===== src/rtl/calc_sequencer_pkg.sv =====
// Shared constants and FSM encoding for the multiply-free FIR sample sequencer.
// Terms are aligned with ALIGN_LSB_W zero LSBs before accumulation.
package calc_sequencer_pkg;

  localparam int DATA_W_DEFAULT = 16;
  localparam int ACC_W_DEFAULT  = 40;
  localparam int ALIGN_LSB_W    = 16;

  typedef enum logic [2:0] {
    IDLE      = 3'd0,
    FETCH     = 3'd1,
    TERM_ADD  = 3'd2,
    TERM_WAIT = 3'd3,
    GRP_ADD   = 3'd4,
    GRP_WAIT  = 3'd5,
    SHIFT     = 3'd6,
    DONE      = 3'd7
  } calcState_t;

  // Sign-extension bits needed in front of a sample to fill the accumulator.
  function automatic int signExtWidth(input int accW, input int dataW);
    return accW - ALIGN_LSB_W - dataW;
  endfunction

endpackage


===== src/rtl/calc_sequencer_checker.sv =====
// Protocol invariants of the sequencer handshake outputs; no functional logic.
module calc_sequencer_checker (
  input logic sClk,
  input logic ALUReset,
  input logic addStart,
  input logic resultValid,
  input logic coeffReady,
  input logic calcBusy
);

  addStartSingleCycle: assert property (@(posedge sClk) disable iff (ALUReset)
    addStart |=> !addStart);

  resultValidSingleCycle: assert property (@(posedge sClk) disable iff (ALUReset)
    resultValid |=> !resultValid);

  readyNotDuringAdd: assert property (@(posedge sClk) disable iff (ALUReset)
    !(coeffReady && addStart));

  busyDropsWithResult: assert property (@(posedge sClk) disable iff (ALUReset)
    resultValid |-> !calcBusy);

endmodule


===== src/rtl/calc_sequencer.sv =====
// Sequences signed coefficient terms through an external adder: terms sum into a
// group, each group folds into the accumulator followed by an arithmetic halving.
module calc_sequencer
  import calc_sequencer_pkg::*;
#(
  parameter int DATA_W = DATA_W_DEFAULT,
  parameter int ACC_W  = ACC_W_DEFAULT
) (
  input  logic              sClk,
  input  logic              ALUReset,
  input  logic              startCalc,
  input  logic              coeffValid,
  output logic              coeffReady,
  input  logic              coeffSign,
  input  logic [DATA_W-1:0] coeffData,
  input  logic              coeffLast,
  input  logic              groupLast,
  output logic              addStart,
  output logic              addSign,
  output logic [ACC_W-1:0]  addOperandA,
  output logic [ACC_W-1:0]  addOperandB,
  input  logic [ACC_W-1:0]  addResult,
  input  logic              addDone,
  output logic              calcBusy,
  output logic              resultValid,
  output logic [ACC_W-1:0]  calcResult
);

  localparam int SEXT_W = signExtWidth(ACC_W, DATA_W);

  calcState_t       state;
  calcState_t       stateNext;
  logic [ACC_W-1:0] groupSum;
  logic [ACC_W-1:0] acc;
  logic [ACC_W-1:0] sumLatch;
  logic [ACC_W-1:0] alignedTerm;
  logic [ACC_W-1:0] halvedSum;
  logic             lastFlag;
  logic             groupLastFlag;

  // Operand alignment and arithmetic halving of the latched group total.
  always_comb begin
    alignedTerm = {{SEXT_W{coeffData[DATA_W-1]}}, coeffData, {ALIGN_LSB_W{1'b0}}};
    halvedSum   = {sumLatch[ACC_W-1], sumLatch[ACC_W-1:1]};
  end

  // State register.
  always_ff @(posedge sClk) begin
    if (ALUReset) begin
      state <= IDLE;
    end else begin
      state <= stateNext;
    end
  end

  // Next-state decode; addDone only matters in the two wait states.
  always_comb begin
    stateNext = state;
    case (state)
      IDLE: begin
        if (startCalc) stateNext = FETCH;
        else           stateNext = IDLE;
      end
      FETCH: begin
        if (coeffValid) stateNext = TERM_ADD;
        else            stateNext = FETCH;
      end
      TERM_ADD: stateNext = TERM_WAIT;
      TERM_WAIT: begin
        if (addDone) begin
          if (lastFlag) stateNext = GRP_ADD;
          else          stateNext = FETCH;
        end else begin
          stateNext = TERM_WAIT;
        end
      end
      GRP_ADD: stateNext = GRP_WAIT;
      GRP_WAIT: begin
        if (addDone) stateNext = SHIFT;
        else         stateNext = GRP_WAIT;
      end
      SHIFT: begin
        if (groupLastFlag) stateNext = DONE;
        else               stateNext = FETCH;
      end
      DONE:    stateNext = IDLE;
      default: stateNext = IDLE;
    endcase
  end

  // Datapath and registered outputs; adder operands are loaded on the edge
  // entering an ADD state so they are stable for the whole request and wait.
  always_ff @(posedge sClk) begin
    if (ALUReset) begin
      groupSum      <= {ACC_W{1'b0}};
      acc           <= {ACC_W{1'b0}};
      sumLatch      <= {ACC_W{1'b0}};
      calcResult    <= {ACC_W{1'b0}};
      addOperandA   <= {ACC_W{1'b0}};
      addOperandB   <= {ACC_W{1'b0}};
      addSign       <= 1'b0;
      addStart      <= 1'b0;
      coeffReady    <= 1'b0;
      calcBusy      <= 1'b0;
      resultValid   <= 1'b0;
      lastFlag      <= 1'b0;
      groupLastFlag <= 1'b0;
    end else begin
      addStart    <= 1'b0;
      resultValid <= 1'b0;
      coeffReady  <= (stateNext == FETCH);
      case (state)
        IDLE: begin
          if (startCalc) begin
            groupSum <= {ACC_W{1'b0}};
            acc      <= {ACC_W{1'b0}};
            calcBusy <= 1'b1;
          end
        end
        FETCH: begin
          if (coeffValid) begin
            lastFlag      <= coeffLast;
            groupLastFlag <= coeffLast & groupLast;
            addOperandA   <= alignedTerm;
            addOperandB   <= groupSum;
            addSign       <= coeffSign;
            addStart      <= 1'b1;
          end
        end
        TERM_WAIT: begin
          if (addDone) begin
            groupSum <= addResult;
            if (lastFlag) begin
              addOperandA <= addResult;
              addOperandB <= acc;
              addSign     <= 1'b0;
              addStart    <= 1'b1;
            end
          end
        end
        GRP_WAIT: begin
          if (addDone) sumLatch <= addResult;
        end
        SHIFT: begin
          acc      <= halvedSum;
          groupSum <= {ACC_W{1'b0}};
        end
        DONE: begin
          calcResult  <= acc;
          resultValid <= 1'b1;
          calcBusy    <= 1'b0;
        end
        default: begin
          addStart <= 1'b0;
        end
      endcase
    end
  end

  calc_sequencer_checker uChecker (
    .sClk        (sClk),
    .ALUReset    (ALUReset),
    .addStart    (addStart),
    .resultValid (resultValid),
    .coeffReady  (coeffReady),
    .calcBusy    (calcBusy)
  );

endmodule


===== config.mk =====
export PLATFORM = ihp-sg13g2
export DESIGN_NAME = calc_sequencer
export DESIGN_NICKNAME = d
export VERILOG_FILES = /design/src/rtl/calc_sequencer_pkg.sv /design/src/rtl/calc_sequencer_checker.sv /design/src/rtl/calc_sequencer.sv
export SDC_FILE = /design/constraint.sdc
export NUM_CORES = 1
export LEC_CHECK = 0
export BUFFER_PORTS_ARGS = -buffer_cell sg13g2_buf_2
export CAP_MARGIN = 20
export CORE_MARGIN = 24
export CORE_UTILIZATION = 55
export CTS_CLUSTER_DIAMETER = 80
export CTS_CLUSTER_SIZE = 7
export DETAILED_ROUTE_END_ITERATION = 10
export GPL_TIMING_DRIVEN = 0
export PLACE_DENSITY = 0.86
export SKIP_LAST_GASP = 1
export SYNTH_ARGS = -nofsm -noshare
export SYNTH_HDL_FRONTEND = slang
export SYNTH_SLANG_ARGS = --single-unit

===== constraint.sdc =====
create_clock -name sClk -period 2.8 [get_ports sClk]
set_input_delay 0.56 -clock sClk [delete_from_list [all_inputs] [get_ports sClk]]
set_output_delay 0.56 -clock sClk [all_outputs]
set_load 0.02 [all_outputs]

After elaboration in Yosys (flattened, before gate mapping)
Index checks and enable logic that the tools add are counted.
{"block": "classes", "n_eq_ne": 12, "mux": 30, "n_bitwise": 1, "n_reduce_logical": 11}
{"operator": "40-bit two-way mux", "count": 8}
{"operator": "40-bit case mux with 2 select lines", "count": 3}
{"operator": "40-bit case mux with 3 select lines", "count": 1}
{"operator": "3-bit case mux with 8 select lines", "count": 1}
{"operator": "3-bit equality test, second input constant", "count": 4}
{"operator": "1-bit two-way mux", "count": 9}
{"operator": "3-bit two-way mux", "count": 3}
{"operator": "2-bit inequality test, second input constant", "count": 4}
{"operator": "2-bit AND reduction", "count": 4}
{"operator": "3-bit by 1-bit equality test with 1-bit output, second input constant", "count": 2}
{"operator": "3-bit by 2-bit equality test with 1-bit output, second input constant", "count": 2}
{"operator": "1-bit case mux with 2 select lines", "count": 3}
{"operator": "2-bit nonzero test", "count": 3}
{"operator": "2-bit two-way mux", "count": 2}
{"operator": "4-bit AND reduction", "count": 1}
{"operator": "3-bit zero test", "count": 1}
{"operator": "3-bit AND reduction", "count": 1}
{"operator": "3-bit nonzero test", "count": 1}
{"operator": "1-bit AND", "count": 1}
{"block": "word_totals", "regBits": 250, "out_inout_bits": 125, "wordCells": 68, "in_bits": 64}

Depth between registers and ports, before layout
Gate-level depths: netlist of run 1.
{"block": "depth", "ltp_word": 4, "mapped_depth": 8, "ltp_nobuf": 4}

Worst setup path after synthesis of run 1
OpenSTA, ideal clock, no wires.
{"block": "synth_path", "path_type": "input-to-reg", "startpoint": "input port addDone", "endpoint": "register addOperandA[1]", "setup_ns": 0.121, "path_slack_ns": 1.451, "cell_stages": 7, "path_buffers": 3, "required_ns": 2.679, "t_arrival_ns": 1.228, "cell_sequence": "buf_8 -> nand3_1 -> a21oi_2 -> buf_8 -> buf_16 -> nand3_1 -> a21oi_2"}
{"block": "synth_between", "elab_chain_cells": 2}
{"element": "start, declared", "line_no": "calc_sequencer.sv:23", "rtl": "input logic addDone,"}
{"element": "2-bit inequality test (no line)"}
{"element": "4-bit AND reduction (no line)"}
{"element": "end signal, assigned", "line_no": "calc_sequencer.sv:99", "rtl": "addOperandA <= {ACC_W{1'b0}};"}
{"element": "end signal, assigned", "line_no": "calc_sequencer.sv:124", "rtl": "addOperandA <= alignedTerm;"}
{"element": "end signal, assigned", "line_no": "calc_sequencer.sv:134", "rtl": "addOperandA <= addResult;"}
{"element": "end, declared", "line_no": "calc_sequencer.sv:20", "rtl": "output logic [ACC_W-1:0] addOperandA,"}
No other way between the ends.
A chain may end at the register's enable or synchronous reset.

Worst setup path in the final report of run 1
{"block": "layout_path", "startpoint": "register state[2]", "endpoint": "register addOperandB[29]"}
{"block": "layout_between", "elab_chain_cells": 3, "elab_cells_between_ends": 8, "classes_between": "eq/ne (5); mux (1); reduce/logical (2)"}
{"element": "start, declared", "line_no": "calc_sequencer.sv:31", "rtl": "calcState_t state;"}
{"element": "start signal, assigned", "line_no": "calc_sequencer.sv:52", "rtl": "state <= stateNext;"}
{"element": "3-bit by 2-bit equality test with 1-bit output / 3-bit by 1-bit equality test with 1-bit output (equally long branches)", "line_no": "calc_sequencer.sv:112", "rtl": "case (state)"}
{"element": "2-bit inequality test (no line) / 2-bit nonzero test (equally long branches)"}
{"element": "4-bit AND reduction (no line)"}
{"element": "end signal, assigned", "line_no": "calc_sequencer.sv:100", "rtl": "addOperandB <= {ACC_W{1'b0}};"}
{"element": "end signal, assigned", "line_no": "calc_sequencer.sv:125", "rtl": "addOperandB <= groupSum;"}
{"element": "end, declared", "line_no": "calc_sequencer.sv:21", "rtl": "output logic [ACC_W-1:0] addOperandB,"}
Parallel ways exist; a longest one is shown, timed or not.

==> results.yml, run 1 <==
critical_path:
  required_ps: 2960
  slowest_stage: "buf_1"
  path_max_fanout: 8
  slowest_delay_ps: 370
  reg2reg_depth: 11
  start_kind: "register"
  cp_top_family: "buffers and inverters"
  critPathBufInv: 7
  r2r_setup_slack_ps: 780
  path_class: "reg2reg"
  crit_path_cell_trace: "buf_8 -> buf_1 -> nand2b_1 -> buf_4 -> a21o_1 -> buf_8 -> buf_1 -> buf_8 -> buf_1 -> nor2_1 -> nor3_1"
  crit_path_end_kind: "register"
  cp.arrival_ps: 2180
  path_depth: 11
synthesis:
  yosys-top-cells-area: "dfrbpq_1, a21oi_1, nand2_1"
  synth_top_area_cell: "dfrbpq_1"
  synth_commonest_cells: "nand2_1, dfrbpq_1, a21oi_1, nor2_1, o21ai_1"
  synth_cells: 1274
  synth_top_area_share_pct: 55.8
  synth_flop_cell: "dfrbpq_1"
  synth_most_common_cell: "nand2_1"
  syn_area_per_cell_um2: 17.0
  synth_cell_types: 29
  yosys_warnings: 1
  syn_area_um2: 21700
  synth-seq-cells: 247
  ys_seq_area_share_pct: 55.8
clock_tree:
  clk_pin_slew_worst_paths_ps: 30
  cts_sinks: 247
  htreeDepth: 3
  postCtsSetupBuffers: 0
  cts_hold_buffers: 0
  cts_root_buf: "buf_8"
  insertion_delay_ps: 310
  clock_path_buffers: 3
  numCtsBuffers: 45
  cts_tree: "done"
  postCtsResizedCells: 0
floorplan:
  die_w_um: 247
  initial_core_util_pct: 56.7
  taps: 0
  core_area_um2: 38200
  dieArea_um2: 60800
  rows: 51
  io_pins: 189
  die_y_um: 247
sta:
  period_share_pct: 72.0
  hold_viol_final: 0
  min_period_ps: 2020
  drv_fanout: 0
  fmax_mhz: 496
  rsz0062_at_grt: "false"
  clock_skew_ps: 7.34
  finalMaxSlewViolations: 0
  max-slew-margin-rel_pct: 81.8
  setup_violations: 0
  setup-tns-final_ps: 0
  worst_pin_slew_ps: 458
cells_and_area:
  synthToLayoutAreaGrowth_pct: 29.1
  nets: 1921
  layout-drive-gt1-share_pct: 16.8
  n_antenna_cell: 0
  final_area_um2: 28000
drt:
  first_pass_iters: 5
  vias: 11000
  ant_nets: 0
  vias_per_cell: 5.91
  drc: 0
  wl_per_cell_um: 29.9
  routed_wl_um: 55600
  dr.first_iter.drc_count: 783
worst_hold_path:
  hold_path.class: "reg2reg"
  hold-path-cell-count: 2
grt:
  grt_max_degree: 11
  grt_use_total_pct: 11.9
  grt-ovfl-total: 0
  antenna_found_initial: 0
  grt_pass1_vias: 11100
  grt_pass1_wl_um: 83000
place:
  gp_congestion: 0.529
  dpl_cell_area_um2: 25900
  hpwl_um: 44300
  io_buffers: 185
job:
  maxCapViolations: 0
power:
  ir_drop_mv: 7.12
  power_density_nw_per_um2: 319
  leakage_nw: 833
run_status:
  outcome: "complete, no violations"
-- worst paths after layout --
path / start / end
min: calcResult[24]$_SDFFE_PP0P_ / calcResult[24]$_SDFFE_PP0P_
max reg2reg: state[2]$_SDFF_PP0_ / addOperandB[29]$_SDFFE_PP0P_
max: state[2]$_SDFF_PP0_ / addOperandB[29]$_SDFFE_PP0P_
min reg2reg: calcResult[24]$_SDFFE_PP0P_ / calcResult[24]$_SDFFE_PP0P_
-- cells by family after synthesis --
family | share of synthesized area [%]
compound gates | 13.2
buf+inv | 8.06
flops | 55.8
mux | 5.36
other cells | 0.0335
simple gates | 17.5
-- flip-flops by register name (all words and copies together) (netlist names) --
| signal | flops |
|---|---|
| addSign | 1 |
| coeffReady | 1 |
| state | 3 |
| groupSum | 40 |
| acc | 39 |
| calcBusy | 1 |
| sumLatch | 39 |
| calcResult | 39 |
| addOperandB | 40 |
| lastFlag | 1 |
| groupLastFlag | 1 |
| addOperandA | 40 |
| resultValid | 1 |
| addStart | 1 |
-- area by class of cell --
type	instances	area, um2
tie	247	1790
fill	1677	10200
inverter	45	245
clock buffer	50	2070
multi-input combinational	866	7820
buffer	115	1500
timing repair buffer	290	2440
sequential	247	12100
-- through the flow --
| stage | cells | hold WS, ps | power, mW | setup WS (ps) | utilization, % |
|---|---|---|---|---|---|
| after floorplan | 1520 | 273 | 5.24 | 1450 | - |
| after CTS | 1859 | 296 | 8.92 | 805 | 73.2 |
| after detailed placement | 1809 | 289 | 5.47 | 731 | 67.7 |
| after global placement | 1705 | 278 | 5.42 | 1310 | 65.8 |
| after global routing | 1860 | 304 | 9.11 | 679 | 73.2 |
| final | 1860 | 297 | 8.94 | 783 | 73.2 |
-- power by group --
part / switching [mW] / internal (mW)
Combinational: 0.359 / 0.198
Sequential: 0.0249 / 4.87
Clock: 1.13 / 2.35
Total: 1.51 / 7.42
-- routing by layer --
layer | vias up | routed length (um) | track usage (%)
Metal1 | 5350 | - | -
Metal5 | - | 12 | 0
Metal3 | 467 | 23400 | 17.8
Metal2 | 5175 | 28100 | 30.0
Metal4 | 4 | 4170 | 1.19
-- cells in the final DEF, fill, tap and decap left out, drive strengths merged, types with 19 or more instances in the layout --
| cell | instances |
|---|---|
| nor2 | 141 |
| buf | 455 |
| nand3 | 19 |
| mux2 | 64 |
| nor3 | 64 |
| tiehi | 247 |
| o21ai | 83 |
| nand2 | 254 |
| dfrbpq | 247 |
| a21oi | 220 |
| inv | 45 |
-- worst register-to-register path: stages (launching register included) --
cell and delay, ps:
dfrbpq_1 210, buf_8 90, buf_1 160, nand2b_1 120, buf_4 120, a21o_1 100, buf_8 90, buf_1 370
buf_8 190, buf_1 220, nor2_1 110, nor3_1 120
No activity file was read; power rests on OpenSTA's default activity.
==> run 2, diff against run 1 <==
- CORE_UTILIZATION: 55 -> 52
- clock period: 2.8 -> 1.6 ns (I/O delays scaled with it)
==> run 2 against run 1 <==
Net effect: core utilization fell by 4.4 points; final cell count rose by 0.27%; final area rose by 0.47%; routed wire length rose by 1.6%; flip-flop and latch count is the same; sequential share of layout area down 0.20 points; clock-buffer cell count down 1; sequential power is 75% higher; maximum frequency is 32% higher; global-route usage fell by 0.47 points; critical path depth is the same; largest power group unchanged.
==> results.yml, run 2 (synthesized netlist as in run 1, its figures left out) <==
sta:
  worst_pin_slew_ps: 305
  setup_violations: 0
  clock_skew_ps: 8.92
  whs_ps: 206
  period_share_pct: 95.2
  min_period_ps: 1520
  setup-tns-final_ps: 0
  max-slew-margin-rel_pct: 87.8
  layout_setup_ws_ps: 76.5
  finalMaxSlewViolations: 0
  drv_fanout: 0
  rsz0062_at_grt: "false"
  hold_viol_final: 0
  fmax_mhz: 656
floorplan:
  taps: 0
  die_w_um: 252
  initial_core_util_pct: 53.0
  rows: 53
  io_pins: 189
  core_area_um2: 40900
  dieArea_um2: 63600
  die_y_um: 252
grt:
  grt_max_degree: 9
  grt-ovfl-total: 0
  use_metal3_pct: 16.7
  grt_use_total_pct: 11.4
  metal2_usage_pct: 29.4
  grt_pass1_vias: 10800
  antenna_found_initial: 0
  busiest_layer: "Metal2"
  grt_pass1_wl_um: 83200
  metal4_usage_pct: 0.993
critical_path:
  start_kind: "register"
  path_max_fanout: 8
  required_ps: 1750
  cp.arrival_ps: 1670
  path_class: "reg2reg"
  crit_path_end_kind: "register"
power:
  power_density_nw_per_um2: 554
  leakage_nw: 992
  ir_drop_mv: 13.1
cells_and_area:
  final_common_cell: "nand2_1"
  layout-drive-gt1-share_pct: 18.7
  nets: 1925
  final_area_um2: 28100
  n_antenna_cell: 0
  reg.largest.list: "addOperandA x40, addOperandB x40, groupSum x40"
  final_cell_mix: "nand2_1, tiehi, dfrbpq_1"
  synthToLayoutAreaGrowth_pct: 29.7
drt:
  ant_nets: 0
  vias: 11100
  routed_wl_um: 56500
  wl_per_cell_um: 30.3
  drc: 0
  dr.first_iter.drc_count: 703
  first_pass_iters: 5
  vias_per_cell: 5.94
clock_tree:
  cts_sinks: 247
  cts_root_buf: "buf_8"
  clk_pin_slew_worst_paths_ps: 30
  numCtsBuffers: 45
  htreeDepth: 3
  cts_tree: "done"
  clock_path_buffers: 3
  cts_hold_buffers: 0
  insertion_delay_ps: 310
place:
  io_buffers: 185
  hpwl_um: 45400
  gp_congestion: 0.527
  place_ws_ps: -389
  dpl_cell_area_um2: 25900
worst_hold_path:
  hold_path.class: "in2reg"
run_status:
  outcome: "complete, no violations"
job:
  maxCapViolations: 0
[run 2: cell types whose count changed in the layout (fill, tap and decap cells not counted), sizes merged]
| cell | delta |
|---|---|
| buf | +3 |
| inv | +2 |
[run 2: layout make-up]
type,instances,area [um2]
Buffer,115,1500
Clock buffer,49,2030
Clock inverter,2,16.3
Fill cell,1881,12800
Inverter,45,245
Multi-Input combinational cell,866,7830
Sequential cell,247,12100
Tie cell,247,1790
Timing Repair Buffer,294,2590
[run 2: path summary, 6_finish.rpt]
check,start,to,slack (ps),depth (start not counted)
setup reg to reg,state[2]$_SDFF_PP0_,addOperandB[3]$_SDFFE_PP0P_,80,11
hold / removal,coeffSign,addSign$_SDFFE_PP0P_,210,3
setup / recovery,state[2]$_SDFF_PP0_,addOperandB[3]$_SDFFE_PP0P_,80,11
hold reg to reg,addOperandA[2]$_SDFFE_PP0P_,addOperandA[2]$_SDFFE_PP0P_,290,2
[run 2: per-layer routing]
layer	up-vias	wire length [um]
Metal1	5364	-
Metal2	5123	28700
Metal3	564	23200
Metal4	22	4410
Metal5	-	138
[run 2: worst max-delay path, cell delays in order, from the launching register on]
cell and delay, ps:
dfrbpq_1 210, buf_8 100, buf_2 120, nand2b_1 90, buf_4 120, a21o_1 100
buf_8 90, buf_8 110, buf_8 90, buf_2 130, nor2_1 80, nor3_1 130
[run 2: through the flow]
| stage | total power [mW] | util, % | instances |
|---|---|---|---|
| 2_1_floorplan | 9.17 | - | 1520 |
| 3_3_place_gp | 9.49 | 61.5 | 1705 |
| 3_5_place_dp | 9.59 | 63.4 | 1810 |
| 4_1_cts | 15.5 | 68.5 | 1863 |
| 5_1_grt | 15.9 | 68.8 | 1865 |
| 6_report | 15.6 | 68.8 | 1865 |
[run 2: timing repair]
| item | 4_1_cts | 5_1_grt |
|---|---|---|
| setup endpoints to repair | 102 | 105 |
| pin swaps | 1 | 3 |
| resized for setup | 22 | 25 |
| setup buffers | 2 | 2 |
[run 2: report_power, final]
part / switching, mW / internal (mW)
Combinational: 0.632 / 0.358
Sequential: 0.0439 / 8.53
Clock: 1.97 / 4.04
